--- config.mk ---
export PLATFORM = ihp-sg13g2
export DESIGN_NAME = ssm2603_i2s_tx_flat
export DESIGN_NICKNAME = d
export VERILOG_FILES = /design/src/rtl/ssm2603_i2s_tx_if.sv /design/src/rtl/ssm2603_i2s_tx.sv /design/src/flat_wrapper.sv
export SDC_FILE = /design/constraint.sdc
export NUM_CORES = 1
export LEC_CHECK = 0
export BUFFER_PORTS_ARGS = -buffer_cell sg13g2_buf_4
export CORE_ASPECT_RATIO = 0.8
export CORE_MARGIN = 18
export CORE_UTILIZATION = 26
export DETAILED_ROUTE_END_ITERATION = 7
export PLACE_DENSITY_LB_ADDON = 0.3
export SYNTH_ARGS = -nofsm -noshare
export SYNTH_HDL_FRONTEND = slang
export SYNTH_SLANG_ARGS = --single-unit
--- constraint.sdc ---
create_clock -name clk -period 2.25 [get_ports clk]
set_input_delay 0.45 -clock clk [delete_from_list [all_inputs] [get_ports clk]]
set_output_delay 0.45 -clock clk [all_outputs]
set_load 0.01 [all_outputs]
--- src/rtl/ssm2603_i2s_tx_if.sv ---
// Stereo sample-pair valid/ready stream feeding the SSM2603 I2S playback serializer.
// The master (upstream) drives the pair and valid; the slave (serializer) drives ready.
interface ssm2603_i2s_tx_if #(
  parameter int WL = 16
);
  logic          s_valid;
  logic          s_ready;
  logic [WL-1:0] s_left;
  logic [WL-1:0] s_right;

  modport master (output s_valid, output s_left, output s_right, input s_ready);
  modport slave  (input s_valid, input s_left, input s_right, output s_ready);
endinterface

--- src/rtl/ssm2603_i2s_tx.sv ---
// I2S bus-master playback serializer for the SSM2603 (BCLK, PBLRC, PBDAT from one stereo holding register).
// Optional SSM2603_TX_REPEAT_EN: on underrun re-send the last transmitted pair instead of zeros.
module ssm2603_i2s_tx #(
  parameter int WL       = 16,
  parameter int BCLK_DIV = 8
) (
  input  logic                 clk,
  input  logic                 reset,
  input  logic                 cfg_done,
  ssm2603_i2s_tx_if.slave      s,
  output logic                 AC_BCLK,
  output logic                 AC_PBLRC,
  output logic                 AC_PBDAT,
  output logic                 underrun
);
  localparam int DW = (BCLK_DIV > 1) ? $clog2(BCLK_DIV) : 1;
  localparam logic [DW-1:0] DIV_LAST = DW'(BCLK_DIV - 1);
  localparam logic [DW-1:0] DIV_HALF = DW'(BCLK_DIV / 2);

  logic [DW-1:0] div_cnt_reg;
  logic [5:0]    bit_cnt_reg;
  logic          hold_full_reg;
  logic          started_reg;
  logic [WL-1:0] hold_l_reg, hold_r_reg;
  logic [WL-1:0] shift_l_reg, shift_r_reg;
  logic          bclk_reg, lrc_reg, dat_reg, underrun_reg;
`ifdef SSM2603_TX_REPEAT_EN
  logic [WL-1:0] last_l_reg, last_r_reg;
`endif

  logic          en, wrap, boundary, in_slot, hs;
  logic [DW-1:0] div_next;
  logic [5:0]    bit_next;
  logic [4:0]    slot_b;
  logic [WL-1:0] load_l, load_r;

  always_comb begin
    en       = cfg_done & ~reset;
    wrap     = (div_cnt_reg == DIV_LAST);
    div_next = wrap ? '0 : div_cnt_reg + 1'b1;
    bit_next = bit_cnt_reg + 6'd1;
    boundary = wrap & (bit_cnt_reg == 6'd63);
    slot_b   = bit_next[4:0];
    // Slot 0 is the I2S one-bit delay; sample bits occupy slots 1..WL.
    in_slot  = (slot_b != 5'd0) && ({1'b0, slot_b} <= 6'(WL));
    hs       = s.s_valid & s.s_ready;
`ifdef SSM2603_TX_REPEAT_EN
    load_l   = hold_full_reg ? hold_l_reg : last_l_reg;
    load_r   = hold_full_reg ? hold_r_reg : last_r_reg;
`else
    load_l   = hold_full_reg ? hold_l_reg : '0;
    load_r   = hold_full_reg ? hold_r_reg : '0;
`endif
  end

  assign s.s_ready = en & ~hold_full_reg;
  assign AC_BCLK   = bclk_reg;
  assign AC_PBLRC  = lrc_reg;
  assign AC_PBDAT  = dat_reg;
  assign underrun  = underrun_reg;

  always_ff @(posedge clk) begin
    if (!en) begin
      // Idle counters sit one step before a frame boundary so the first enabled edge starts a frame.
      div_cnt_reg   <= DIV_LAST;
      bit_cnt_reg   <= 6'd63;
      hold_full_reg <= 1'b0;
      started_reg   <= 1'b0;
      hold_l_reg    <= '0;
      hold_r_reg    <= '0;
      shift_l_reg   <= '0;
      shift_r_reg   <= '0;
      bclk_reg      <= 1'b0;
      lrc_reg       <= 1'b0;
      dat_reg       <= 1'b0;
      underrun_reg  <= 1'b0;
`ifdef SSM2603_TX_REPEAT_EN
      last_l_reg    <= '0;
      last_r_reg    <= '0;
`endif
    end else begin
      div_cnt_reg  <= div_next;
      bclk_reg     <= (div_next >= DIV_HALF);
      underrun_reg <= boundary & ~hold_full_reg & started_reg;
      if (wrap) begin
        bit_cnt_reg <= bit_next;
        lrc_reg     <= bit_next[5];
        if (boundary) begin
          shift_l_reg   <= load_l;
          shift_r_reg   <= load_r;
          dat_reg       <= 1'b0;
          hold_full_reg <= 1'b0;
`ifdef SSM2603_TX_REPEAT_EN
          last_l_reg    <= load_l;
          last_r_reg    <= load_r;
`endif
        end else if (in_slot) begin
          if (bit_next[5]) begin
            dat_reg     <= shift_r_reg[WL-1];
            shift_r_reg <= {shift_r_reg[WL-2:0], 1'b0};
          end else begin
            dat_reg     <= shift_l_reg[WL-1];
            shift_l_reg <= {shift_l_reg[WL-2:0], 1'b0};
          end
        end else begin
          dat_reg <= 1'b0;
        end
      end
      // ready is low while full, so this never overlaps a boundary clear of a full register.
      if (hs) begin
        hold_l_reg    <= s.s_left;
        hold_r_reg    <= s.s_right;
        hold_full_reg <= 1'b1;
        started_reg   <= 1'b1;
      end
    end
  end
endmodule
--- src/flat_wrapper.sv ---
// flat-port wrapper written by rule: the top's interface ports become plain ports
module ssm2603_i2s_tx_flat 
#(
  parameter int WL       = 16,
  parameter int BCLK_DIV = 8
)
  (clk, reset, cfg_done, AC_BCLK, AC_PBLRC, AC_PBDAT, underrun, s_s_valid, s_s_left, s_s_right, s_s_ready);
  ssm2603_i2s_tx_if #(.WL(WL)) s_i ();
  input  logic clk;
  input  logic reset;
  input  logic cfg_done;
  output logic AC_BCLK;
  output logic AC_PBLRC;
  output logic AC_PBDAT;
  output logic underrun;
  input wire logic [$bits(s_i.s_valid)-1:0] s_s_valid;
  input wire logic [$bits(s_i.s_left)-1:0] s_s_left;
  input wire logic [$bits(s_i.s_right)-1:0] s_s_right;
  output wire logic [$bits(s_i.s_ready)-1:0] s_s_ready;
  assign s_i.s_valid = s_s_valid;
  assign s_i.s_left = s_s_left;
  assign s_i.s_right = s_s_right;
  assign s_s_ready = s_i.s_ready;
  ssm2603_i2s_tx #(.WL(WL), .BCLK_DIV(BCLK_DIV)) u_core (.clk(clk), .reset(reset), .cfg_done(cfg_done), .s(s_i), .AC_BCLK(AC_BCLK), .AC_PBLRC(AC_PBLRC), .AC_PBDAT(AC_PBDAT), .underrun(underrun));
endmodule
==> results of run 1 <==
==> worst max-delay path by stage <==
stage	start	end	slack [ns]	cells after the start
global placement	u_core.bit_cnt_reg[5]$_SDFFE_PN1P_	u_core.shift_r_reg[12]$_SDFFE_PN0P_	0.59	7
CTS	u_core.bit_cnt_reg[5]$_SDFFE_PN1P_	u_core.shift_r_reg[10]$_SDFFE_PN0P_	0.57	7
global route	u_core.bit_cnt_reg[5]$_SDFFE_PN1P_	u_core.shift_r_reg[10]$_SDFFE_PN0P_	0.36	7
finish	u_core.bit_cnt_reg[5]$_SDFFE_PN1P_	u_core.shift_r_reg[10]$_SDFFE_PN0P_	0.59	7
floorplan	reset	u_core.hold_l_reg[15]$_SDFFE_PN0P_	0.99	7
detailed placement	reset	u_core.hold_r_reg[4]$_SDFFE_PN0P_	0.59	8
==> placed cells by master, fill, tap and decap left out, types with 16 or more instances in the layout <==
cell      instances
tiehi            79
o21ai_1          57
buf_16           16
buf_1            36
a21oi_1          27
dfrbpq_1         79
a22oi_1          28
nand3_1          37
inv_1            35
nand2_1          24
buf_4            40
==> tightest hold or removal path, delay by kind of cell (launching register included) <==
family | cells | cell delay (ns)
DFF | 1 | 0.16
buffers and inverters | 1 | 0.04
and+or+nand+nor | 1 | 0.04
==> per-layer routing <==
metal   wire length, µm  vias to the layer above  global-route usage, %
Metal5                0                        -                      0
Metal1                -                     1518                      -
Metal3             5010                       12                   7.12
Metal4               52                        0                      0
Metal2             5660                     1188                   9.53
==> through the flow <==
stage               worst slack [ns]  utilization (%)
floorplan                      0.986                -
global placement               0.593             30.7
detailed placement             0.591             30.7
CTS                            0.565             33.8
global route                   0.365             33.8
finish                         0.590             33.8
==> kinds of logic after synthesis <==
group           after synthesis  share of synthesized area, %
xor+xnor                      6                          1.35
flops                        79                          59.8
simple gates                 85                          11.4
mux                           1                         0.281
buf+inv                      62                          8.00
other cells                   1                         0.112
compound gates              124                          19.0
==> cells in the mapped netlist <==
cell,n
inv_1,34
nand3_1,37
buf_8,5
tiehi,1
a22oi_1,28
nand2_1,24
o21ai_1,57
buf_2,1
a21oi_2,6
nor3_2,1
a21o_1,6
buf_1,20
buf_16,1
nor3_1,2
mux2_1,1
nand4_1,3
and4_1,1
and3_1,2
nor2b_1,1
or2_1,2
nand2b_1,1
dfrbpq_1,79
and2_1,1
nor4_1,1
a21oi_1,27
nor2_1,9
xnor2_1,4
xor2_1,2
buf_4,1
==> power breakdown <==
| part | internal, mW | switching, mW |
|---|---|---|
| registers | 1.97 | 0.0280 |
| logic | 0.102 | 0.158 |
| clock network | 1.06 | 0.445 |
| total | 3.13 | 0.631 |
==> final cells by class <==
class                      count  share of cell area [%]
clock buffer                  17                    9.02
clock inverter                 1                  0.0655
inverter                      34                    2.23
multi-input combinational    216                    25.0
sequential                    79                    46.6
tie                           79                    6.90
timing repair buffer          77                    10.2
==> impl_metrics.env, run 1 <==
export IMPL_cp_arrival_ns=1.82
export IMPL_drive_gt1_share_pct=12.9
export IMPL_cts_buffers=17
export IMPL_grt_pass1_vias=2980
export IMPL_critPathMaxFanout=7
export IMPL_grt_max_degree=17
export IMPL_synth_area_leader_cell="dfrbpq_1"
export IMPL_rsz0062_at_grt="no"
export IMPL_dr_first_iter_drc_count=123
export IMPL_synth_top_area_share_pct=59.8
export IMPL_gp_congestion=0.469
export IMPL_critPathRequiredTime_ns=2.41
export IMPL_worstHoldEndpoint="u_core.underrun$_SDFF_PN0_"
export IMPL_worstHoldStart="u_core.started_reg$_SDFFE_PN0P_"
export IMPL_r2r_start="u_core.bit_cnt_reg[5]$_SDFFE_PN1P_"
export IMPL_antennaDiodeCount=0
export IMPL_clock_sinks=79
export IMPL_min_period_ns=1.66
export IMPL_critical_path_most_common_cell="buf_1"
export IMPL_path_clk_slew_ns=0.03
export IMPL_io_pins=41
export IMPL_dp_hpwl_mm=8.44
export IMPL_antenna_found_initial=0
export IMPL_die_h_um=177
export IMPL_critical_path_top_delay_family="simple AND/OR/NAND/NOR gates"
export IMPL_hold_violations=0
export IMPL_final_area_um2=8310
export IMPL_finalNonFillerCells=503
export IMPL_cts_htree_levels=4
export IMPL_start_util_pct=26.3
export IMPL_rrSetupSlack_ns=0.59
export IMPL_hold_depth=2
export IMPL_grt_usage_pct=4.10
export IMPL_status="finished, violations left"
export IMPL_power_density_nw_per_um2=453
export IMPL_finalCritPeriodShare_pct=73.8
export IMPL_die_w_um=212
export IMPL_relSlewSlack_pct=83.1
export IMPL_synth_seq_cells=79
export IMPL_cap_violations=0
export IMPL_cp_slowest_cell="dfrbpq_1"
export IMPL_skew_ns=0.00336
export IMPL_p_leak_nw=1060
export IMPL_overflow=0
export IMPL_holdWs_ns=0.285
export IMPL_violations="fanout limit"
export IMPL_tap_cells=0
export IMPL_placed_area_um2=7550
export IMPL_cts_setup_buffers=0
export IMPL_drc=0
export IMPL_cts_resized_gates=0
export IMPL_yosysSeqAreaShare_pct=59.8
export IMPL_postCtsHoldBufs=0
export IMPL_cp_start_kind="register"
export IMPL_grt_pass1_wl_mm=17.6
export IMPL_timing_rr_end="u_core.shift_r_reg[10]$_SDFFE_PN0P_"
export IMPL_multiInputGateArea_um2=2070
export IMPL_finalPower_mw=3.76
export IMPL_cts_tree="built"
export IMPL_max_vdd_ir_drop_mv=4.41
export IMPL_avgSynthCellArea_um2=18.1
export IMPL_place_inst=485
export IMPL_synth_area_um2=6470
export IMPL_path_class="reg2reg"
export IMPL_ctsLongestPathBuffers=2
export IMPL_syn_instance_count=358
export IMPL_area_growth_pct=28.4
export IMPL_synth_area_leaders="dfrbpq_1 60%, o21ai_1 8.0%, nand3_1 5.2%"
export IMPL_finalNetCount=540
export IMPL_antenna_left=0
export IMPL_dieArea_um2=37600
export IMPL_report_final_slew_viol_count=0
export IMPL_worst_slew_pin_slew_ns=0.425
export IMPL_root_buffer="buf_8"
export IMPL_path_cells="nand4_1 -> nor3_2 -> and2_1 -> buf_1 -> buf_1 -> nand2_1 -> a21oi_1"
export IMPL_synth_cell_type_count=29
export IMPL_cp_num_buf_inv=2
export IMPL_drv_fanout=1
export IMPL_viasPerCell=5.40
export IMPL_rows=37
export IMPL_max_freq_mhz=603
export IMPL_rr_worst_depth=7
export IMPL_fin_setup_tns_ns=0
export IMPL_max_stage_delay_ns=0.26
export IMPL_portBuffers=40
export IMPL_worstSetupEndpointType="register"
export IMPL_seq_area_um2=3870
export IMPL_clk_latency_ns=0.29
export IMPL_vias=2718
export IMPL_yosysWarnings=1
export IMPL_wl_per_cell_um=21.3
export IMPL_first_pass_iters=4
export IMPL_routed_wl_mm=10.7
export IMPL_coreArea_um2=24600
export IMPL_hold_path_class="reg2reg"
export IMPL_fill_cells=1613
export IMPL_setup_viol=0
No activity file was read; power rests on OpenSTA's default activity.
==> inputs of run 2 (changes only) <==
--- a/config.mk
+++ b/config.mk
@@ -5,6 +5,7 @@
 export SDC_FILE = /design/constraint.sdc
 export NUM_CORES = 1
 export LEC_CHECK = 0
+export ABC_AREA = 1
 export BUFFER_PORTS_ARGS = -buffer_cell sg13g2_buf_4
 export CORE_ASPECT_RATIO = 0.8
 export CORE_MARGIN = 18
==> constraint.sdc (replaced) <==
create_clock -name clk -period 1.7 [get_ports clk]
set_input_delay 0.34 -clock clk [delete_from_list [all_inputs] [get_ports clk]]
set_output_delay 0.34 -clock clk [all_outputs]
set_load 0.01 [all_outputs]
==> impl_metrics.env, run 2 <==
export IMPL_rsz0062_at_grt="no"
export IMPL_first_pass_iters=4
export IMPL_antenna_found_initial=0
export IMPL_drc=0
export IMPL_fin_setup_tns_ns=0
export IMPL_p_seq_share_pct=51.7
export IMPL_hold_path_class="in2reg"
export IMPL_power_share_switching_pct=18.1
export IMPL_path_class="reg2reg"
export IMPL_portBuffers=40
export IMPL_yosysSeqAreaShare_pct=53.9
export IMPL_synth_cell_type_count=22
export IMPL_finalNetCount=675
export IMPL_critPathRequiredTime_ns=1.81
export IMPL_grt_pass1_vias=3475
export IMPL_final_area_um2=9090
export IMPL_tap_cells=0
export IMPL_cts_htree_levels=4
export IMPL_hold_violations=0
export IMPL_die_h_um=185
export IMPL_finalCritPeriodShare_pct=87.0
export IMPL_final_common_cell="nand2_1"
export IMPL_p_switching_uw=928
export IMPL_cts_buffers=17
export IMPL_max_freq_mhz=676
export IMPL_root_buffer="buf_8"
export IMPL_skew_ns=0.00403
export IMPL_routed_wl_mm=12.6
export IMPL_min_period_ns=1.48
export IMPL_synth_area_leader_cell="dfrbpq_1"
export IMPL_antenna_left=0
export IMPL_synth_top_area_share_pct=53.9
export IMPL_grt_pass1_wl_mm=20.4
export IMPL_cp_start_kind="register"
export IMPL_synth_seq_cells=79
export IMPL_dp_hpwl_mm=9.83
export IMPL_area_growth_pct=26.7
export IMPL_antennaDiodeCount=0
export IMPL_synth_top_flop_cell="dfrbpq_1"
export IMPL_relSlewSlack_pct=89.4
export IMPL_io_pins=41
export IMPL_synth_area_um2=7180
export IMPL_postCtsHoldBufs=0
export IMPL_grt_max_degree=17
export IMPL_synth_area_leaders="dfrbpq_1 54%, nand2_1 12%, nand3_1 6.6%"
export IMPL_die_w_um=222
export IMPL_dr_first_iter_drc_count=111
export IMPL_place_inst=620
export IMPL_synth_commonest_cells="122 x nand2_1, 79 x dfrbpq_1, 55 x inv_1"
export IMPL_avgSynthCellArea_um2=14.7
export IMPL_clkPwrFrac_pct=39.3
export IMPL_dieArea_um2=40900
export IMPL_cp_arrival_ns=1.59
export IMPL_setup_viol=0
export IMPL_setup_ws_ns=0.221
export IMPL_ctsLongestPathBuffers=2
export IMPL_syn_instance_count=487
export IMPL_gp_congestion=0.493
export IMPL_finalNonFillerCells=638
export IMPL_max_vdd_ir_drop_mv=25.0
export IMPL_worstSetupEndpointType="register"
export IMPL_violations="fanout limit"
export IMPL_drive_gt1_share_pct=11.1
export IMPL_worstHoldStart="s_s_right[13]"
export IMPL_r2r_start="u_core.bit_cnt_reg[5]$_SDFFE_PN1P_"
export IMPL_synth_most_common_cell="nand2_1"
export IMPL_drv_fanout=1
export IMPL_yosysWarnings=1
export IMPL_placed_area_um2=8340
export IMPL_p_int_mw=4.19
export IMPL_clock_sinks=79
export IMPL_start_util_pct=26.3
export IMPL_worst_slew_pin_slew_ns=0.267
export IMPL_critPathLaunch="u_core.bit_cnt_reg[5]$_SDFFE_PN1P_"
export IMPL_coreArea_um2=27300
export IMPL_cts_setup_buffers=0
export IMPL_cap_violations=0
export IMPL_vias=3231
export IMPL_path_clk_slew_ns=0.03
export IMPL_status="finished, violations left"
export IMPL_cts_tree="built"
export IMPL_place_ws_ns=0.168
export IMPL_critPathMaxFanout=8
export IMPL_pwr_share_comb_pct=9.0
export IMPL_clk_latency_ns=0.30
export IMPL_report_final_slew_viol_count=0
export IMPL_p_leak_nw=1180
export IMPL_overflow=0
export IMPL_power_density_nw_per_um2=563
export IMPL_rows=39
export IMPL_layout_common_cells="122 x nand2_1, 79 x dfrbpq_1, 79 x tiehi, 56 x inv_1, 52 x nand3_1"
export IMPL_viasPerCell=5.06
export IMPL_wl_per_cell_um=19.7
export IMPL_cts_resized_gates=0
export IMPL_grt_usage_pct=4.35
[run 2: cell count changes in the layout (fill, tap and decap cells not counted), sizes merged, moves of 6 or more]
cell and change:
nand2b +9, a22oi -28, a21o -6, nand4 +12, inv +22, o21ai -12, buf +8, nand3 +15
nor2b +7, a21oi -21, nand2 +103, nor2 +39
[run 2: per-layer routing]
metal | GRT usage, % | routed length [µm] | vias up
Metal5 | 0 | 0 | -
Metal4 | 0 | 43 | 0
Metal3 | 8.13 | 6570 | 16
Metal2 | 9.36 | 5980 | 1389
Metal1 | - | - | 1826
[run 2: cell families after synthesis]
family,after synthesis,synth area share (%)
xor gates and xnor gates,2,0.404
DFF,79,53.9
AOI/OAI and AO/OA,57,7.20
buffers and inverters,86,8.69
other,1,0.101
and+or+nand+nor,262,29.7
[run 2: final cells by class]
type	instances	area, µm²
repair buffers	85	911
multi-input cells	321	2680
flip-flops and latches	79	3870
clock buffers	17	749
clock inverters	1	5.44
tie cells	79	573
inverters	56	307
fillers	1819	18200
[run 2: worst paths after layout]
path                                        end  slack [ns]  depth (start not counted)
max                  u_core.underrun$_SDFF_PN0_        0.22                          6
min          u_core.hold_r_reg[13]$_SDFFE_PN0P_        0.21                          3
max reg2reg          u_core.underrun$_SDFF_PN0_        0.22                          6
min reg2reg   u_core.hold_r_reg[9]$_SDFFE_PN0P_        0.29                          2
[run 2: critical path, cell delays in order (launching register included)]
cell	delay (ns)
dfrbpq_1	0.23
inv_1	0.08
nor3_2	0.25
nand2_2	0.16
buf_1	0.17
buf_1	0.17
nor4_1	0.23
[run 2: stage by stage]
stage                     utilization [%]  power [mW]  hold WS (ns)
after floorplan                         -        3.01         0.263
after global placement               30.5        3.13         0.282
after detailed placement             30.5        3.13         0.285
after CTS                            33.3        5.17         0.194
after global routing                 33.3        5.32         0.195
final                                33.3        5.12         0.213
[run 2: power by group through the flow]
stage / Clock (mW) / Combinational, mW / Sequential (mW)
floorplan: 0 / 0.346 / 2.66
global placement: 0 / 0.458 / 2.67
detailed placement: 0 / 0.461 / 2.67
CTS: 2.05 / 0.465 / 2.65
global route: 2.13 / 0.529 / 2.66
finish: 2.01 / 0.461 / 2.65
==> inputs of run 3 (changes only) <==
--- a/config.mk
+++ b/config.mk
@@ -11,7 +11,7 @@
 export CORE_MARGIN = 18
 export CORE_UTILIZATION = 26
 export DETAILED_ROUTE_END_ITERATION = 7
-export PLACE_DENSITY_LB_ADDON = 0.3
+export PLACE_DENSITY = 0.42
 export SYNTH_ARGS = -nofsm -noshare
 export SYNTH_HDL_FRONTEND = slang
 export SYNTH_SLANG_ARGS = --single-unit
==> constraint.sdc (replaced) <==
create_clock -name clk -period 1.67 [get_ports clk]
set_input_delay 0.334 -clock clk [delete_from_list [all_inputs] [get_ports clk]]
set_output_delay 0.334 -clock clk [all_outputs]
set_load 0.01 [all_outputs]
==> impl_metrics.env, run 3 (synthesis results as in run 2) <==
export IMPL_critPathRequiredTime_ns=1.84
export IMPL_power_density_nw_per_um2=570
export IMPL_finalCritPeriodShare_pct=90.3
export IMPL_viasPerCell=4.99
export IMPL_routed_wl_mm=13.1
export IMPL_cts_htree_levels=4
export IMPL_dp_hpwl_mm=10.3
export IMPL_grt_usage_pct=4.54
export IMPL_finalNetCount=687
export IMPL_r2r_start="u_core.bit_cnt_reg[5]$_SDFFE_PN1P_"
export IMPL_worstHoldEndpoint="u_core.hold_r_reg[13]$_SDFFE_PN0P_"
export IMPL_antenna_found_initial=0
export IMPL_drive_gt1_share_pct=11.5
export IMPL_dieArea_um2=40900
export IMPL_fin_setup_tns_ns=0
export IMPL_cp_start_kind="register"
export IMPL_portBuffers=40
export IMPL_grt_pass1_wl_mm=21.0
export IMPL_timing_rr_end="u_core.shift_l_reg[7]$_SDFFE_PN0P_"
export IMPL_grt_busiest_layer="Metal3"
export IMPL_layout_common_cells="122 x nand2_1, 79 x dfrbpq_1, 79 x tiehi, 56 x inv_1, 52 x nand3_1"
export IMPL_rr_worst_depth=11
export IMPL_critPathMaxFanout=8
export IMPL_final_util_pct=33.6
export IMPL_wl_per_cell_um=20.2
export IMPL_cap_violations=0
export IMPL_start_util_pct=26.3
export IMPL_place_ws_ns=0.173
export IMPL_setup_ws_ns=0.161
export IMPL_relSlewSlack_pct=91.9
export IMPL_tap_cells=0
export IMPL_hold_path_class="in2reg"
export IMPL_drc=0
export IMPL_path_clk_slew_ns=0.03
export IMPL_antennaDiodeCount=0
export IMPL_clk_latency_ns=0.30
export IMPL_rows=39
export IMPL_min_period_ns=1.51
export IMPL_first_pass_iters=4
export IMPL_hold_depth=3
export IMPL_rrSetupSlack_ns=0.16
export IMPL_setup_viol=0
export IMPL_postCtsHoldBufs=0
export IMPL_clock_sinks=79
export IMPL_final_common_cell="nand2_1"
export IMPL_max_vdd_ir_drop_mv=6.00
export IMPL_antenna_left=0
export IMPL_use_metal2_pct=8.83
export IMPL_coreArea_um2=27300
export IMPL_cp_arrival_ns=1.68
export IMPL_worstSetupEndpointType="register"
export IMPL_grt_pass1_vias=3524
export IMPL_grt_max_degree=17
export IMPL_cts_setup_buffers=0
export IMPL_cts_resized_gates=0
export IMPL_drv_fanout=1
export IMPL_worst_slew_pin_slew_ns=0.202
export IMPL_metal3_usage_pct=9.20
export IMPL_root_buffer="buf_8"
export IMPL_area_growth_pct=28.0
export IMPL_cts_buffers=17
export IMPL_skew_ns=0.00554
export IMPL_hold_violations=0
export IMPL_max_freq_mhz=663
export IMPL_report_final_slew_viol_count=0
export IMPL_finalPower_mw=5.24
export IMPL_rsz0062_at_grt="no"
export IMPL_die_h_um=185
export IMPL_path_class="reg2reg"
export IMPL_die_w_um=222
export IMPL_io_pins=41
export IMPL_cts_tree="built"
export IMPL_p_leak_nw=1170
export IMPL_grtUsagemetal4_pct=0
export IMPL_worstHoldStart="s_s_right[13]"
export IMPL_gp_congestion=0.488
export IMPL_ctsLongestPathBuffers=2
export IMPL_status="finished, violations left"
export IMPL_overflow=0
export IMPL_vias=3246
export IMPL_dr_first_iter_drc_count=72
export IMPL_violations="fanout limit"
-- run 3: metrics by stage --
step,instance area [µm²],hold WS [ns],instances
final,9190,0.202,650
after detailed placement,8430,0.283,632
after CTS,9190,0.183,650
after global placement,8430,0.283,631
after global routing,9190,0.176,650
after floorplan,7750,0.263,565
-- run 3: worst max path at each step --
stage | start | endpoint | cells after the start
finish | u_core.bit_cnt_reg[5]$_SDFFE_PN1P_ | u_core.shift_l_reg[7]$_SDFFE_PN0P_ | 11
floorplan | cfg_done | u_core.hold_r_reg[7]$_SDFFE_PN0P_ | 8
CTS | u_core.bit_cnt_reg[5]$_SDFFE_PN1P_ | u_core.shift_l_reg[7]$_SDFFE_PN0P_ | 11
global placement | cfg_done | u_core.shift_l_reg[14]$_SDFFE_PN0P_ | 7
global route | u_core.bit_cnt_reg[5]$_SDFFE_PN1P_ | u_core.shift_l_reg[7]$_SDFFE_PN0P_ | 11
detailed placement | u_core.bit_cnt_reg[5]$_SDFFE_PN1P_ | u_core.shift_l_reg[7]$_SDFFE_PN0P_ | 11
-- run 3: layer usage --
metal	routed length, µm	part of all wire (%)
Metal5	0	0
Metal2	6000	46
Metal4	18	0.14
Metal3	7130	54
-- run 3: layout make-up --
| cell class | count | area (µm²) |
|---|---|---|
| tie cells | 79 | 573 |
| inverters | 56 | 307 |
| multi-input cells | 321 | 2680 |
| flip-flops and latches | 79 | 3870 |
| clock inverters | 1 | 5.44 |
| fillers | 1847 | 18100 |
| clock buffers | 17 | 749 |
| repair buffers | 97 | 1010 |
-- run 3: power breakdown --
group	switching, mW	internal, mW
Sequential	0.0357	2.66
Combinational	0.303	0.184
Clock	0.618	1.43
Total	0.958	4.28
-- run 3: worst max-delay path: stages, from the launching register on --
cell and delay, ns:
dfrbpq_1 0.22, inv_1 0.07, nor3_2 0.17, buf_2 0.14
buf_2 0.13, buf_2 0.10, buf_1 0.15, buf_1 0.10
nand4_1 0.15, nand2_1 0.06, nor2_1 0.04, nor2_1 0.06
